**src/rtl/fifo_demo_pkg.sv**
```systemverilog
// rtl/fifo_demo_pkg.sv - shared widths, read-controller states and helpers for the ip_FIFO demo
package fifo_demo_pkg;

  localparam int FIFO_DW   = 8;
  localparam int FIFO_AW   = 8;
  localparam int ERR_CNT_W = 16;

  typedef enum logic [1:0] {
    IDLE   = 2'd0,
    SETTLE = 2'd1,
    READ   = 2'd2,
    DONE   = 2'd3
  } rd_state_e;

  function automatic logic [ERR_CNT_W-1:0] sat_inc(input logic [ERR_CNT_W-1:0] v);
    return (&v) ? v : v + 1'b1;
  endfunction

endpackage

```
**src/rtl/fifo_rd_ctrl_if.sv**
```systemverilog
// rtl/fifo_rd_ctrl_if.sv - FIFO read-side flags/data plus burst observation outputs
interface fifo_rd_ctrl_if import fifo_demo_pkg::*; #(
  parameter int DW = FIFO_DW,
  parameter int AW = FIFO_AW
) ();

  logic                 rd_full;
  logic                 rd_empty;
  logic [AW-1:0]        rd_usedw;
  logic [DW-1:0]        fifo_q;
  logic                 fifo_rd_req;
  logic [DW-1:0]        rd_data;
  logic                 rd_data_vld;
  logic                 rd_busy;
  logic                 burst_done;
  logic [AW:0]          burst_len;
  logic [ERR_CNT_W-1:0] err_cnt;

  modport master (
    input  rd_full, rd_empty, rd_usedw, fifo_q,
    output fifo_rd_req, rd_data, rd_data_vld, rd_busy, burst_done, burst_len, err_cnt
  );

  modport slave (
    output rd_full, rd_empty, rd_usedw, fifo_q,
    input  fifo_rd_req, rd_data, rd_data_vld, rd_busy, burst_done, burst_len, err_cnt
  );

endinterface

```
**src/rtl/fifo_rd_pipe.sv**
```systemverilog
// rtl/fifo_rd_pipe.sv - tracks issued reads over the RD_LAT data latency and registers each returned word
module fifo_rd_pipe #(
  parameter int DW     = 8,
  parameter int RD_LAT = 1
) (
  input  logic          clk,
  input  logic          rst_n,
  input  logic          rd_req,
  input  logic [DW-1:0] fifo_q,
  output logic [DW-1:0] rd_data,
  output logic          rd_data_vld,
  output logic          cap_en,
  output logic          in_flight
);

  logic [RD_LAT-1:0] req_sr;

  always_ff @(posedge clk or negedge rst_n) begin
    if (!rst_n) begin
      req_sr      <= '0;
      rd_data     <= '0;
      rd_data_vld <= 1'b0;
    end else begin
      req_sr[0] <= rd_req;
      for (int i = 1; i < RD_LAT; i++) begin
        req_sr[i] <= req_sr[i-1];
      end
      rd_data_vld <= cap_en;
      if (cap_en) begin
        rd_data <= fifo_q;
      end
    end
  end

  // fifo_q is valid exactly when the oldest tracked request reaches the tail
  assign cap_en    = req_sr[RD_LAT-1];
  assign in_flight = |req_sr;

endmodule

```
**src/rtl/fifo_rd_ctrl.sv**
```systemverilog
// rtl/fifo_rd_ctrl.sv - waits for FIFO full, settles, then drains it in one burst until empty
// Optional pattern check of the drained words is built when FIFO_RD_CHECK_EN is defined.
module fifo_rd_ctrl import fifo_demo_pkg::*; #(
  parameter int DW         = FIFO_DW,
  parameter int AW         = FIFO_AW,
  parameter int SETTLE_CYC = 10,
  parameter int RD_LAT     = 1
) (
  input  logic            sys_clk,
  input  logic            sys_rst_n,
  fifo_rd_ctrl_if.master  bus
);

  localparam int SC_W = (SETTLE_CYC > 1) ? $clog2(SETTLE_CYC) : 1;

  rd_state_e       state, state_nxt;
  logic [SC_W-1:0] settle_cnt;
  logic [AW:0]     word_cnt;
  logic [AW:0]     burst_len;
  logic            burst_done;
  logic            rd_req;
  logic            settle_start;
  logic            cap_en;
  logic            in_flight;
  logic [DW-1:0]   rd_data;
  logic            rd_data_vld;
  logic            unused_usedw;

  assign settle_start = (state == IDLE) && bus.rd_full;

  always_ff @(posedge sys_clk or negedge sys_rst_n) begin
    if (!sys_rst_n) begin
      state <= IDLE;
    end else begin
      state <= state_nxt;
    end
  end

  // Read request is combinational on rd_empty so an empty FIFO is never popped
  always_comb begin
    state_nxt = state;
    rd_req    = 1'b0;
    case (state)
      IDLE: begin
        if (bus.rd_full) state_nxt = SETTLE;
      end
      SETTLE: begin
        if (settle_cnt == SC_W'(SETTLE_CYC - 1)) state_nxt = READ;
      end
      READ: begin
        rd_req = !bus.rd_empty;
        if (bus.rd_empty && !in_flight) state_nxt = DONE;
      end
      DONE: begin
        state_nxt = IDLE;
      end
      default: begin
        state_nxt = IDLE;
      end
    endcase
  end

  always_ff @(posedge sys_clk or negedge sys_rst_n) begin
    if (!sys_rst_n) begin
      settle_cnt <= '0;
      word_cnt   <= '0;
      burst_len  <= '0;
      burst_done <= 1'b0;
    end else begin
      burst_done <= (state == DONE);
      if (state == DONE) begin
        burst_len <= word_cnt;
      end
      if (state != SETTLE) begin
        settle_cnt <= '0;
      end else begin
        settle_cnt <= settle_cnt + 1'b1;
      end
      if (settle_start) begin
        word_cnt <= '0;
      end else if (cap_en) begin
        word_cnt <= word_cnt + 1'b1;
      end
    end
  end

  fifo_rd_pipe #(
    .DW     (DW),
    .RD_LAT (RD_LAT)
  ) u_pipe (
    .clk         (sys_clk),
    .rst_n       (sys_rst_n),
    .rd_req      (rd_req),
    .fifo_q      (bus.fifo_q),
    .rd_data     (rd_data),
    .rd_data_vld (rd_data_vld),
    .cap_en      (cap_en),
    .in_flight   (in_flight)
  );

`ifdef FIFO_RD_CHECK_EN
  logic [DW-1:0]        exp_val;
  logic [ERR_CNT_W-1:0] err_cnt;

  // The writer fills an incrementing pattern starting at 0 for every burst
  always_ff @(posedge sys_clk or negedge sys_rst_n) begin
    if (!sys_rst_n) begin
      exp_val <= '0;
      err_cnt <= '0;
    end else begin
      if (settle_start) begin
        exp_val <= '0;
      end else if (rd_data_vld) begin
        exp_val <= exp_val + 1'b1;
      end
      if (rd_data_vld && (rd_data != exp_val)) begin
        err_cnt <= sat_inc(err_cnt);
      end
    end
  end

  assign bus.err_cnt = err_cnt;
`else
  assign bus.err_cnt = '0;
`endif

  assign unused_usedw    = ^bus.rd_usedw;
  assign bus.fifo_rd_req = rd_req;
  assign bus.rd_data     = rd_data;
  assign bus.rd_data_vld = rd_data_vld;
  assign bus.rd_busy     = (state != IDLE);
  assign bus.burst_done  = burst_done;
  assign bus.burst_len   = burst_len;

endmodule

```
**src/flat_wrapper.sv**
```systemverilog
// flat-port wrapper written by rule: the top's interface ports become plain ports
module fifo_rd_ctrl_flat import fifo_demo_pkg::*;
#(
  parameter int DW         = FIFO_DW,
  parameter int AW         = FIFO_AW,
  parameter int SETTLE_CYC = 10,
  parameter int RD_LAT     = 1
)
  (sys_clk, sys_rst_n, bus_rd_full, bus_rd_empty, bus_rd_usedw, bus_fifo_q, bus_fifo_rd_req, bus_rd_data, bus_rd_data_vld, bus_rd_busy, bus_burst_done, bus_burst_len, bus_err_cnt);
  fifo_rd_ctrl_if #(.DW(DW), .AW(AW)) bus_i ();
  input  logic sys_clk;
  input  logic sys_rst_n;
  input wire logic [$bits(bus_i.rd_full)-1:0] bus_rd_full;
  input wire logic [$bits(bus_i.rd_empty)-1:0] bus_rd_empty;
  input wire logic [$bits(bus_i.rd_usedw)-1:0] bus_rd_usedw;
  input wire logic [$bits(bus_i.fifo_q)-1:0] bus_fifo_q;
  output wire logic [$bits(bus_i.fifo_rd_req)-1:0] bus_fifo_rd_req;
  output wire logic [$bits(bus_i.rd_data)-1:0] bus_rd_data;
  output wire logic [$bits(bus_i.rd_data_vld)-1:0] bus_rd_data_vld;
  output wire logic [$bits(bus_i.rd_busy)-1:0] bus_rd_busy;
  output wire logic [$bits(bus_i.burst_done)-1:0] bus_burst_done;
  output wire logic [$bits(bus_i.burst_len)-1:0] bus_burst_len;
  output wire logic [$bits(bus_i.err_cnt)-1:0] bus_err_cnt;
  assign bus_i.rd_full = bus_rd_full;
  assign bus_i.rd_empty = bus_rd_empty;
  assign bus_i.rd_usedw = bus_rd_usedw;
  assign bus_i.fifo_q = bus_fifo_q;
  assign bus_fifo_rd_req = bus_i.fifo_rd_req;
  assign bus_rd_data = bus_i.rd_data;
  assign bus_rd_data_vld = bus_i.rd_data_vld;
  assign bus_rd_busy = bus_i.rd_busy;
  assign bus_burst_done = bus_i.burst_done;
  assign bus_burst_len = bus_i.burst_len;
  assign bus_err_cnt = bus_i.err_cnt;
  fifo_rd_ctrl #(.DW(DW), .AW(AW), .SETTLE_CYC(SETTLE_CYC), .RD_LAT(RD_LAT)) u_core (.sys_clk(sys_clk), .sys_rst_n(sys_rst_n), .bus(bus_i));
endmodule
```
**config.mk**
```make
export PLATFORM = ihp-sg13g2
export DESIGN_NAME = fifo_rd_ctrl_flat
export DESIGN_NICKNAME = d
export VERILOG_FILES = /design/src/rtl/fifo_demo_pkg.sv /design/src/rtl/fifo_rd_ctrl_if.sv /design/src/rtl/fifo_rd_pipe.sv /design/src/rtl/fifo_rd_ctrl.sv /design/src/flat_wrapper.sv
export SDC_FILE = /design/constraint.sdc
export NUM_CORES = 1
export LEC_CHECK = 0
export ABC_AREA = 1
export ABC_CLOCK_PERIOD_IN_PS = 1250
export BUFFER_PORTS_ARGS = -buffer_cell sg13g2_buf_2
export CORE_AREA = 25 25 100 103
export CTS_BUF_LIST = sg13g2_buf_16
export DETAILED_ROUTE_END_ITERATION = 16
export DIE_AREA = 0 0 125 128
export PLACE_DENSITY = 0.84
export SYNTH_ARGS = -nofsm -noshare
export SYNTH_HDL_FRONTEND = slang
export SYNTH_SLANG_ARGS = --single-unit
```
**constraint.sdc**
```tcl
create_clock -name sys_clk -period 1.25 [get_ports sys_clk]
set_clock_uncertainty 0.1 [all_clocks]
set_input_delay 0.25 -clock sys_clk [delete_from_list [all_inputs] [get_ports sys_clk]]
set_output_delay 0.25 -clock sys_clk [all_outputs]
set_load 0.01 [all_outputs]
```
; ---- Word level (Yosys, flattened, before mapping)
; Index checks and enable logic that the tools add are counted.
[totals]
regBits = 35
in_bits = 20
out_inout_bits = 37
elab_cells = 34
[op_classes]
addsub = 2
n_eq_ne = 8
mux = 8
n_reduce_logical = 8
[ops]
columns = op, n
row1 = 2-to-1 mux 9 bit, 2
row2 = adder 9 x 1 -> 9 bit (second input constant), 1
row3 = case mux 2 bit (4 select lines), 1
row4 = 2-to-1 mux 2 bit, 3
row5 = inequality test 2 x 1 -> 1 bit (second input constant), 3
row6 = adder 4 x 1 -> 4 bit (second input constant), 1
row7 = == test 2 bit (second input constant), 2
row8 = == test 4 bit (second input constant), 1
row9 = 2-to-1 mux 4 bit, 1
row10 = nonzero test 2 bit, 2
row11 = AND reduction 3 bit, 1
row12 = == test 2 x 1 -> 1 bit (second input constant), 1
row13 = logical AND 1 bit, 2
row14 = zero test 1 bit, 2
row15 = zero test 2 bit, 1
row16 = inequality test 2 bit (second input constant), 1
row17 = 2-to-1 mux 1 bit, 1

; ---- Depth between registers and ports, before layout
; Gate-level depths: netlist (run 1).
[logic_depth]
word_depth = 4
depth_mapped = 7
mapped_depth_nobuf = 7

; ---- By module
; From an unflattened synthesis (run 1), not the netlist that was laid out.
[hier_totals]
cells_unflattened = 166
area_unflattened_um2 = 2899.4
[by_module_without_submodules]
columns = mod, n_inst, cells_each, area_per_inst_um2, seq_area_each_um2
row1 = fifo_rd_ctrl, 1, 129, 2090.2, 1224.7
row2 = fifo_rd_pipe, 1, 37, 809.2, 489.9

; ---- Least setup slack after synthesis (run 1)
; No wires, ideal clock.
[synth_timing]
path_kind = flip-flop to flip-flop
from = reg u_core.word_cnt[0]
to = reg u_core.word_cnt[8]
setup_ps = 119
t_arrival_ps = 770
slack_ps = 261
path_stages_with_launch = 8
n_path_buf = 0
synth_period_minus_slack_ps = 989
path_cell_list = dfrbpq_1 -> nand2_2 -> nor3_2 -> nand3_1 -> nor2b_2 -> nand2_2 -> nand2_1 -> nor2b_2
[synth_via]
elab_chain_cells = 3
[synth_lines]
columns = element, line_no
row1 = "start, declared", fifo_rd_ctrl.sv:18  ; logic [AW:0] word_cnt;
row2 = "start signal, assigned", fifo_rd_ctrl.sv:82  ; word_cnt <= word_cnt + 1'b1;
row3 = adder 9 x 1 -> 9 bit, fifo_rd_ctrl.sv:82
row4 = 2-to-1 mux 9 bit, fifo_rd_ctrl.sv:81  ; end else if (cap_en) begin
row5 = 2-to-1 mux 9 bit, fifo_rd_ctrl.sv:79  ; if (settle_start) begin
; No other way between the ends. The select of a mux whose other input is x is not followed.
; A chain may end at the register's enable or synchronous reset.

; ---- Final worst setup path (run 1)
[layout_timing]
from = reg u_core.u_pipe.req_sr (netlist: u_core.u_pipe.cap_en)
to = reg u_core.word_cnt[8]
[layout_via]
elab_chain_cells = 1
[layout_lines]
columns = element, line_no
row1 = "start, declared", fifo_rd_pipe.sv:16  ; logic [RD_LAT-1:0] req_sr;
row2 = "start signal, assigned by index", fifo_rd_pipe.sv:26  ; req_sr[i] <= req_sr[i-1];
row3 = nonzero test 2 bit (no line), -
; No other way between the ends.

==> results of run 1 <==
## repair_timing
item                       CTS  global route
setup buffers                0             4
gates resized for setup      0             1
setup endpoints to repair    0             1
## routing by layer
layer,routed length (µm),GRT usage [%]
Metal4,15,0
Metal5,0,0
Metal3,2030,6.603
Metal2,2703,10.87
## worst min path at each step
stage | start | end | slack, ns | depth (start not counted)
after floorplan | u_core.u_pipe.cap_en | u_core.u_pipe.rd_data_vld | 0.11 | 0
after global placement | u_core.u_pipe.cap_en | u_core.u_pipe.rd_data_vld | 0.15 | 0
after detailed placement | u_core.u_pipe.cap_en | u_core.u_pipe.rd_data_vld | 0.15 | 0
after CTS | bus_rd_empty | u_core.u_pipe.cap_en | 0.13 | 2
after global routing | bus_rd_empty | u_core.u_pipe.cap_en | 0.12 | 2
final | bus_rd_empty | u_core.u_pipe.cap_en | 0.13 | 2
## metrics by stage
step | area, µm² | hold slack (ns)
finish | 3529 | 0.1312
global route | 3529 | 0.1209
CTS | 3498 | 0.1267
detailed placement | 3063 | 0.1491
global placement | 3063 | 0.1490
floorplan | 2818 | 0.1094
## worst register-to-register path: cells and delay by family, from the launching register on
kind	cells	stage delay (ns)
AND/OR/NAND/NOR	7	0.75
flip-flops	1	0.20
## cells by family (layout without fill, tap and decap cells)
kind of cell / after synthesis / after routing
simple gates: 49 / 49
buf+inv: 37 / 76
flops: 35 / 35
mux: 13 / 13
compound gates: 11 / 11
other cells: 1 / 16
## power groups by stage
stage	Clock [mW]	Combinational, mW	Sequential, mW
2_1_floorplan	0	0.399	2.14
3_3_place_gp	0	0.713	2.11
3_5_place_dp	0	0.735	2.12
4_1_cts	1.45	0.745	2.12
5_1_grt	1.50	0.817	2.14
6_report	1.44	0.726	2.12
## cell usage after synthesis
master,n
dfrbpq_1,35
buf_1,18
inv_1,18
nor2_1,17
mux2_1,13
nand2_1,13
nor3_1,9
o21ai_1,7
a21oi_1,3
nand2_2,2
nand3_1,2
nor2b_2,2
a22oi_1,1
inv_2,1
nand3b_1,1
nor2_2,1
nor2b_1,1
nor3_2,1
tielo,1
## layout make-up
class / count / area [µm²] / share of cell area, %
clock buffers: 9 / 408.2 / 11.57
clock inverters: 5 / 27.22 / 0.7712
inverters: 19 / 105.2 / 2.982
multi-input cells: 73 / 751.2 / 21.29
flip-flops and latches: 35 / 1716 / 48.64
tie cells: 16 / 116.1 / 3.290
repair buffers: 43 / 404.6 / 11.47
## sequential cells by signal, indices dropped and copies added, names as in the netlist
| name | cells |
|---|---|
| u_core.u_pipe.cap_en | 1 |
| u_core.bus.burst_done | 1 |
| u_core.u_pipe.rd_data | 8 |
| u_core.settle_cnt | 4 |
| u_core.bus.burst_len | 9 |
| u_core.state | 2 |
| u_core.word_cnt | 9 |
| u_core.u_pipe.rd_data_vld | 1 |
==> flow_metrics.tcl, run 1 <==
set metrics [dict create \
    worstRegToRegCells 7 \
    cts.clk_slew.worst_paths_ns 0.02 \
    cp.required_ns 1.19 \
    tightest_slew_ns 0.2203 \
    cts_root_buffer "buf_16" \
    synth_top_area_share_pct 63.30 \
    dr.pass1.iters 4 \
    setup_slack_ns 0.07344 \
    clkPwrFrac_pct 33.6 \
    regToRegStartpoint "u_core.u_pipe.cap_en" \
    yosysSeqAreaShare_pct 63.30 \
    synthXorXnorAreaFrac_pct 0 \
    drive_gt1_share_pct 26.00 \
    path_depth 7 \
    critPathLaunchType "register" \
    tapCellCount 0 \
    grt_pass1_vias 1127 \
    hold_class "input pin to register" \
    synth_top_cell_by_area "dfrbpq_1" \
    routed-via-count 1026 \
    fin_crit_sh_pct 94.12 \
    diodes 0 \
    p_int_mw 3.398 \
    final.setup.tns_ns 0 \
    cts_hold_buffers 0 \
    portBuffers 32 \
    synth_area_leaders "dfrbpq_1 63%, mux2_1 8.7%, buf_1 4.8%" \
    numCtsBuffers 9 \
    wirelength_mm 4.750 \
    viasPerCell 5.130 \
    cts.htree.levels 3 \
    maxSlewHeadroom_pct 91.21 \
    synth_compound_area_share_pct 3.749 \
    fillers 261 \
    cts_tree "built" \
    drt_iter0_drc 48 \
    stdcell_count 200 \
    io_pins 57 \
    post_synth.cell_area_avg_um2 18.55 \
    setup_viol_count_final 0 \
    die_h_um 128 \
    clk_latency_ns 0.16 \
    cpPeakStageDelay_ns 0.20 \
    synthToLayoutAreaGrowth_pct 30.27 \
    grt_overflow 0 \
    drc 0 \
    grt_pass1_wl_mm 7.236 \
    power_mw 4.281 \
    p_leak_nw 160.7 \
    grt_max_degree 9 \
    outcome "finished, final reports clean" \
    netSwitchingFraction_pct 20.61 \
    yosys-mux-area-fraction_pct 8.707 \
    endpoint "u_core.word_cnt[8]" \
    reg2reg_to "u_core.word_cnt[8]" \
    crit_start "u_core.u_pipe.cap_en" \
    max_freq_mhz 849.9 \
    place_inst 182 \
    hpwlAfterDp_mm 3.712 \
    p_per_area_nw_per_um2 1213 \
    synth_cell_type_count 19 \
    synth_cells 146 \
    synth_area_um2 2709 \
    critPathCaptureType "register" \
    ys_ff_latch 35 \
    pwr-share-seq_pct 49.5 \
    fin_util_pct 62.74 \
    worstSetupPathType "register to register" \
    fin_nets 217 \
    yosys.area_share.simple_pct 15.27 \
    track_usage_pct 4.230 \
    rsz0062_at_grt "no" \
    routabilityCongestion 0.4976 \
    timing.max_cap.violations 0 \
    ant_nets 0 \
    numClockSinks 35 \
    post-route-min-period_ns 1.177 \
    layout_commonest_cell "dfrbpq_1" \
    vdd_drop_max_uv 5198 \
    synth_comb_area_leader "simple AND/OR/NAND/NOR gates" \
    die_w_um 125 \
    cpMaxStageDelayCell "dfrbpq_2" \
    rows 20 \
    critical_path.max_fanout 5 \
    combPwrFrac_pct 17.0 \
    cp_num_buf_inv 0 \
    antenna_found_initial 0 \
    final_cell_mix "34 x dfrbpq_1, 33 x buf_2, 23 x inv_1, 17 x nor2_1, 16 x tielo" \
    worst-r2r-setup-slack_ns 0.07 \
    drv_slew 0 \
    initial_core_util_pct 48.16 \
    hold_viol 0 \
    cts_buffer_depth 2 \
    wl_per_cell_um 23.75 \
    preCtsSetupSlack_ns 0.06783 \
    crit_path_cell_trace "nand2_2 > nor3_2 > nand3_1 > nor2b_2 > nand2_2 > nand2_1 > nor2b_2" \
    cp.arrival_ns 1.11 \
    cpLargestDelayFamily "simple AND/OR/NAND/NOR gates" \
    fp.dieArea_um2 16000 \
    yosys_warnings 1 \
    p_sw_mw 0.8823 \
    fanout_violations 0 \
    fp.coreArea_um2 5625 \
]
Power figures use the tool's default switching activity.
==> run 2: changes to the inputs <==
--- a/config.mk
+++ b/config.mk
@@ -8,11 +8,13 @@
 export ABC_AREA = 1
 export ABC_CLOCK_PERIOD_IN_PS = 1250
 export BUFFER_PORTS_ARGS = -buffer_cell sg13g2_buf_2
-export CORE_AREA = 25 25 100 103
+export CELL_PAD_IN_SITES_DETAIL_PLACEMENT = 1
+export CELL_PAD_IN_SITES_GLOBAL_PLACEMENT = 2
+export CORE_AREA = 25 25 119 122
 export CTS_BUF_LIST = sg13g2_buf_16
 export DETAILED_ROUTE_END_ITERATION = 16
-export DIE_AREA = 0 0 125 128
-export PLACE_DENSITY = 0.84
+export DIE_AREA = 0 0 144 147
+export PLACE_DENSITY = 0.83
 export SYNTH_ARGS = -nofsm -noshare
 export SYNTH_HDL_FRONTEND = slang
 export SYNTH_SLANG_ARGS = --single-unit
==> run 2 against run 1 <==
  * Hold slack got worse by 0.0072 ns
  * Total power fell by 0.16%
  * Die area grew 32%
  * Critical path type unchanged
==> flow_metrics.tcl, run 2 (synthesis results as in run 1) <==
set metrics [dict create \
    outcome "finished, final reports clean" \
    hpwlAfterDp_mm 3.974 \
    max_freq_mhz 856.8 \
    diodes 0 \
    fp.coreArea_um2 8800 \
    p_leak_nw 334.6 \
    fanout_violations 0 \
    preCtsSetupSlack_ns 0.09586 \
    place_inst 186 \
    hold_class "input pin to register" \
    critPathLaunchType "register" \
    cts.clk_slew.worst_paths_ns 0.02 \
    routed-via-count 1039 \
    fin_nets 223 \
    die_w_um 144 \
    cp.arrival_ns 1.11 \
    portBuffers 32 \
    hold_ws_ns 0.1239 \
    grt_pass1_wl_mm 7.790 \
    numClockSinks 35 \
    wirelength_mm 5.087 \
    drt_iter0_drc 80 \
    fin_crit_sh_pct 93.37 \
    post-route-min-period_ns 1.167 \
    routabilityCongestion 0.4763 \
    final_cell_mix "35 x dfrbpq_1, 33 x buf_2, 23 x inv_1, 17 x nor2_1" \
    worst-r2r-setup-slack_ns 0.08 \
    maxSlewHeadroom_pct 90.87 \
    vdd_drop_max_uv 5723 \
    reg_top3 "u_core.bus.burst_len (9), u_core.word_cnt (9), u_core.u_pipe.rd_data (8)" \
    tightest_slew_ns 0.2290 \
    cpPeakStageDelay_ns 0.22 \
    fin_util_pct 40.21 \
    worstRegToRegCells 7 \
    drv_slew 0 \
    cp.required_ns 1.19 \
    track_usage_pct 3.466 \
    critical_path.max_fanout 5 \
    path_depth 7 \
    final.setup.tns_ns 0 \
    ant_nets 0 \
    min-delay-start "bus_rd_empty" \
    numCtsBuffers 9 \
    regToRegStartpoint "u_core.u_pipe.cap_en" \
    power_mw 4.274 \
    setup_viol_count_final 0 \
    layout_commonest_cell "dfrbpq_1" \
    tapCellCount 0 \
    grt_overflow 0 \
    timing.max_cap.violations 0 \
    cts_root_buffer "buf_16" \
    die_h_um 147 \
    synthToLayoutAreaGrowth_pct 30.61 \
    cp_num_buf_inv 0 \
    cts_buffer_depth 2 \
    dpl_cell_area_um2 3059 \
    cpMaxStageDelayCell "dfrbpq_1" \
    worstSetupPathType "register to register" \
    critPathCaptureType "register" \
    fp.dieArea_um2 21170 \
    grt_pass1_vias 1110 \
    cpLargestDelayFamily "simple AND/OR/NAND/NOR gates" \
    hold_depth 2 \
    grt_max_degree 9 \
    final_area_um2 3538 \
    p_per_area_nw_per_um2 1208 \
    antenna_found_initial 0 \
    dr.pass1.iters 4 \
    setup_slack_ns 0.08293 \
    cts_resized 0 \
    min_to "u_core.u_pipe.cap_en" \
    viasPerCell 5.044 \
    crit_path_cell_trace "nand2_2 > nor3_2 > nand3_1 > nor2b_2 > nand2_2 > nand2_1 > nor2b_2" \
    fillers 596 \
    cts.htree.levels 3 \
    reg2reg_to "u_core.word_cnt[8]" \
    wl_per_cell_um 24.69 \
    rows 25 \
    clk_latency_ns 0.16 \
    stdcell_count 206 \
    cts_tree "built" \
    io_pins 57 \
    drc 0 \
    drive_gt1_share_pct 23.79 \
    initial_core_util_pct 30.78 \
    hold_viol 0 \
]
[run 2: changes by cell type in the layout (fill, tap and decap cells not counted)]
cell      previous run  this run
dfrbpq_1            34        35
buf_8                2         0
dfrbpq_2             1         0
buf_1                8        16
[run 2: area by class of cell]
cell class | count | area (µm²) | area share, %
clock inverters | 5 | 27.22 | 0.7692
flip-flops and latches | 35 | 1715 | 48.46
multi-input cells | 73 | 751.2 | 21.23
tie cells | 16 | 116.1 | 3.282
clock buffers | 9 | 408.2 | 11.54
inverters | 19 | 105.2 | 2.974
repair buffers | 49 | 415.5 | 11.74
[run 2: how the worst max path moves through the flow]
stage,startpoint,endpoint,slack (ns)
after global routing,u_core.u_pipe.cap_en,u_core.word_cnt[8],-0.04
after global placement,u_core.u_pipe.cap_en,u_core.word_cnt[8],0.12
after floorplan,u_core.word_cnt[0],u_core.word_cnt[8],0.26
final,u_core.u_pipe.cap_en,u_core.word_cnt[8],0.08
after CTS,u_core.u_pipe.cap_en,u_core.word_cnt[8],0.09
after detailed placement,u_core.u_pipe.cap_en,u_core.word_cnt[8],0.1
[run 2: what timing repair did]
action,4_1_cts,5_1_grt
hold buffers,0,0
endpoints found under the setup margin,0,2
setup buffers,0,6
[run 2: power breakdown]
part	switching, mW	internal (mW)
clock	0.382	1.06
combinational	0.368	0.357
sequential	0.123	1.99
total	0.873	3.40
[run 2: layer usage]
metal | GRT usage (%) | wire (µm)
Metal3 | 4.608 | 1890
Metal4 | 0 | 38
Metal5 | 0 | 5
Metal2 | 9.952 | 3152
==> run 3: changes to the inputs <==
==> constraint.sdc (replaced) <==
create_clock -name sys_clk -period 1.25 [get_ports sys_clk]
set_clock_uncertainty 0.1 [all_clocks]
set_input_delay 0.25 -clock sys_clk [delete_from_list [all_inputs] [get_ports sys_clk]]
set_output_delay 0.25 -clock sys_clk [all_outputs]
set_load 0.1 [all_outputs]
==> run 3 against run 2 <==
  * Hold slack gained 0.0033 ns
  * Sequential share of layout area rose by 0.48 points
  * Combinational power grew 120%
  * Largest cell class unchanged
  * Via count fell by 2.7%
  * Cell count decreased by 2.9%
  * Global-route usage is essentially flat
  * Count of clock-buffer cells in the layout unchanged
==> flow_metrics.tcl, run 3 (synthesis results as in run 1) <==
set metrics [dict create \
    p_int_mw 3.414 \
    wl_metal3_mm 2.012 \
    maxSlewHeadroom_pct 90.89 \
    routed-via-count 1011 \
    routabilityCongestion 0.4798 \
    preCtsSetupSlack_ns 0.1271 \
    setup_slack_ns 0.1096 \
    critPathLaunchType "register" \
    antenna_found_initial 0 \
    fin_crit_sh_pct 91.23 \
    layout_commonest_cell "dfrbpq_1" \
    reg_top3 "u_core.bus.burst_len (9), u_core.word_cnt (9), u_core.u_pipe.rd_data (8)" \
    drt_iter0_drc 36 \
    cts_hold_buffers 0 \
    rows 25 \
    die_h_um 147 \
    outcome "finished, final reports clean" \
    drc 0 \
    dr.pass1.iters 4 \
    min_to "u_core.u_pipe.cap_en" \
    combPwrFrac_pct 30.9 \
    grt_pass1_wl_mm 7.912 \
    numClockSinks 35 \
    drv_slew 0 \
    hold_depth 2 \
    clkPwrFrac_pct 28.0 \
    worst-r2r-setup-slack_ns 0.13 \
    worstRegToRegCells 7 \
    critPathCaptureType "output port" \
    min-delay-start "bus_rd_empty" \
    p_per_area_nw_per_um2 1463 \
    final_cell_mix "35 x dfrbpq_1, 32 x buf_2, 23 x inv_1, 16 x nor2_1, 16 x tielo" \
    tightest_slew_ns 0.2284 \
    worstSetupPathType "register to output port" \
    wl_per_cell_um 24.97 \
    fanout_violations 0 \
    final.setup.tns_ns 0 \
    netSwitchingFraction_pct 33.40 \
    diodes 0 \
    p_sw_mw 1.712 \
    post-route-min-period_ns 1.140 \
    track_usage_pct 3.480 \
    viasPerCell 5.055 \
    p_leak_nw 336.2 \
    fp.coreArea_um2 8800 \
    cts_root_buffer "buf_16" \
    cts_buffer_depth 2 \
    clk_latency_ns 0.16 \
    vdd_drop_max_uv 8354 \
    hold_viol 0 \
    cts_tree "built" \
    regArea_um2 1715 \
    drive_gt1_share_pct 25.00 \
    ant_nets 0 \
    die_w_um 144 \
    fin_nets 217 \
    critical_path.max_fanout 4 \
    cp.required_ns 0.90 \
    cts.clk_slew.worst_paths_ns 0.02 \
    regToRegStartpoint "u_core.word_cnt[0]" \
    pwr-share-seq_pct 41.1 \
    grt_overflow 0 \
    tapCellCount 0 \
    cts.htree.levels 3 \
    fp.dieArea_um2 21170 \
    multi_input_area_um2 754.8 \
    hold_class "input pin to register" \
    initial_core_util_pct 30.78 \
    timing.max_cap.violations 0 \
    wirelength_mm 4.993 \
    setup_viol_count_final 0 \
    rsz0062_at_grt "no" \
    hold_ws_ns 0.1272 \
    io_pins 57 \
    grt_max_degree 9 \
    reg2reg_to "u_core.word_cnt[8]" \
    fin_util_pct 39.81 \
    hpwlAfterDp_mm 3.983 \
    fillers 606 \
    wl_metal2_mm 2.947 \
    portBuffers 32 \
    cp.arrival_ns 0.79 \
    wl_metal4_um 33 \
    max_freq_mhz 876.9 \
    numCtsBuffers 9 \
    synthToLayoutAreaGrowth_pct 29.34 \
    grt_pass1_vias 1150 \
]
run 3: layout make-up:
cell class / instances / area share (%)
tie cells: 16 / 3.314
multi-input cells: 73 / 21.54
repair buffers: 43 / 10.77
inverters: 19 / 3.004
flip-flops and latches: 35 / 48.94
clock inverters: 5 / 0.7768
clock buffers: 9 / 11.65
run 3: worst max-delay path by stage:
stage,end,slack (ns),startpoint,cells after the start
after detailed placement,u_core.word_cnt[8],0.13,u_core.word_cnt[0],7
final,bus_fifo_rd_req,0.11,u_core.state[1],5
after floorplan,u_core.state[1],0.11,u_core.state[0],6
after global routing,u_core.word_cnt[8],0.01,u_core.word_cnt[0],7
after global placement,u_core.word_cnt[8],0.15,u_core.word_cnt[0],7
after CTS,bus_fifo_rd_req,0.05,u_core.state[1],5
run 3: what timing repair did:
item | CTS | global route
resized for setup | 0 | 1
setup endpoints to repair | 0 | 2
setup buffers | 0 | 1
run 3: power by group through the flow:
| stage | Combinational [mW] | Clock (mW) | Sequential, mW |
|---|---|---|---|
| 4_1_cts | 1.61 | 1.45 | 2.11 |
| 2_1_floorplan | 0.560 | 0 | 2.82 |
| 3_3_place_gp | 1.58 | 0 | 2.11 |
| 6_report | 1.59 | 1.43 | 2.11 |
| 5_1_grt | 1.69 | 1.50 | 2.15 |
| 3_5_place_dp | 1.60 | 0 | 2.12 |
run 3: metal layers:
metal	track usage [%]	share of wire (%)	vias to the layer above
Metal3	5.129	40	6
Metal2	9.324	59	438
Metal5	0	0	-
Metal4	0	0.66	0
Metal1	-	-	567
run 3: worst max-delay path, stage by stage (launching register included):
cell,delay [ns]
dfrbpq_1,0.20
inv_1,0.05
nor2_1,0.09
inv_1,0.06
nor2_2,0.06
buf_4,0.17
run 3: per-stage QoR:
stage | cell area, µm² | total power, mW | cells
4_1_cts | 3491 | 5.175 | 199
5_1_grt | 3504 | 5.335 | 200
3_5_place_dp | 3055 | 3.719 | 185
6_report | 3504 | 5.126 | 200
3_3_place_gp | 3055 | 3.698 | 185
2_1_floorplan | 2821 | 3.379 | 161
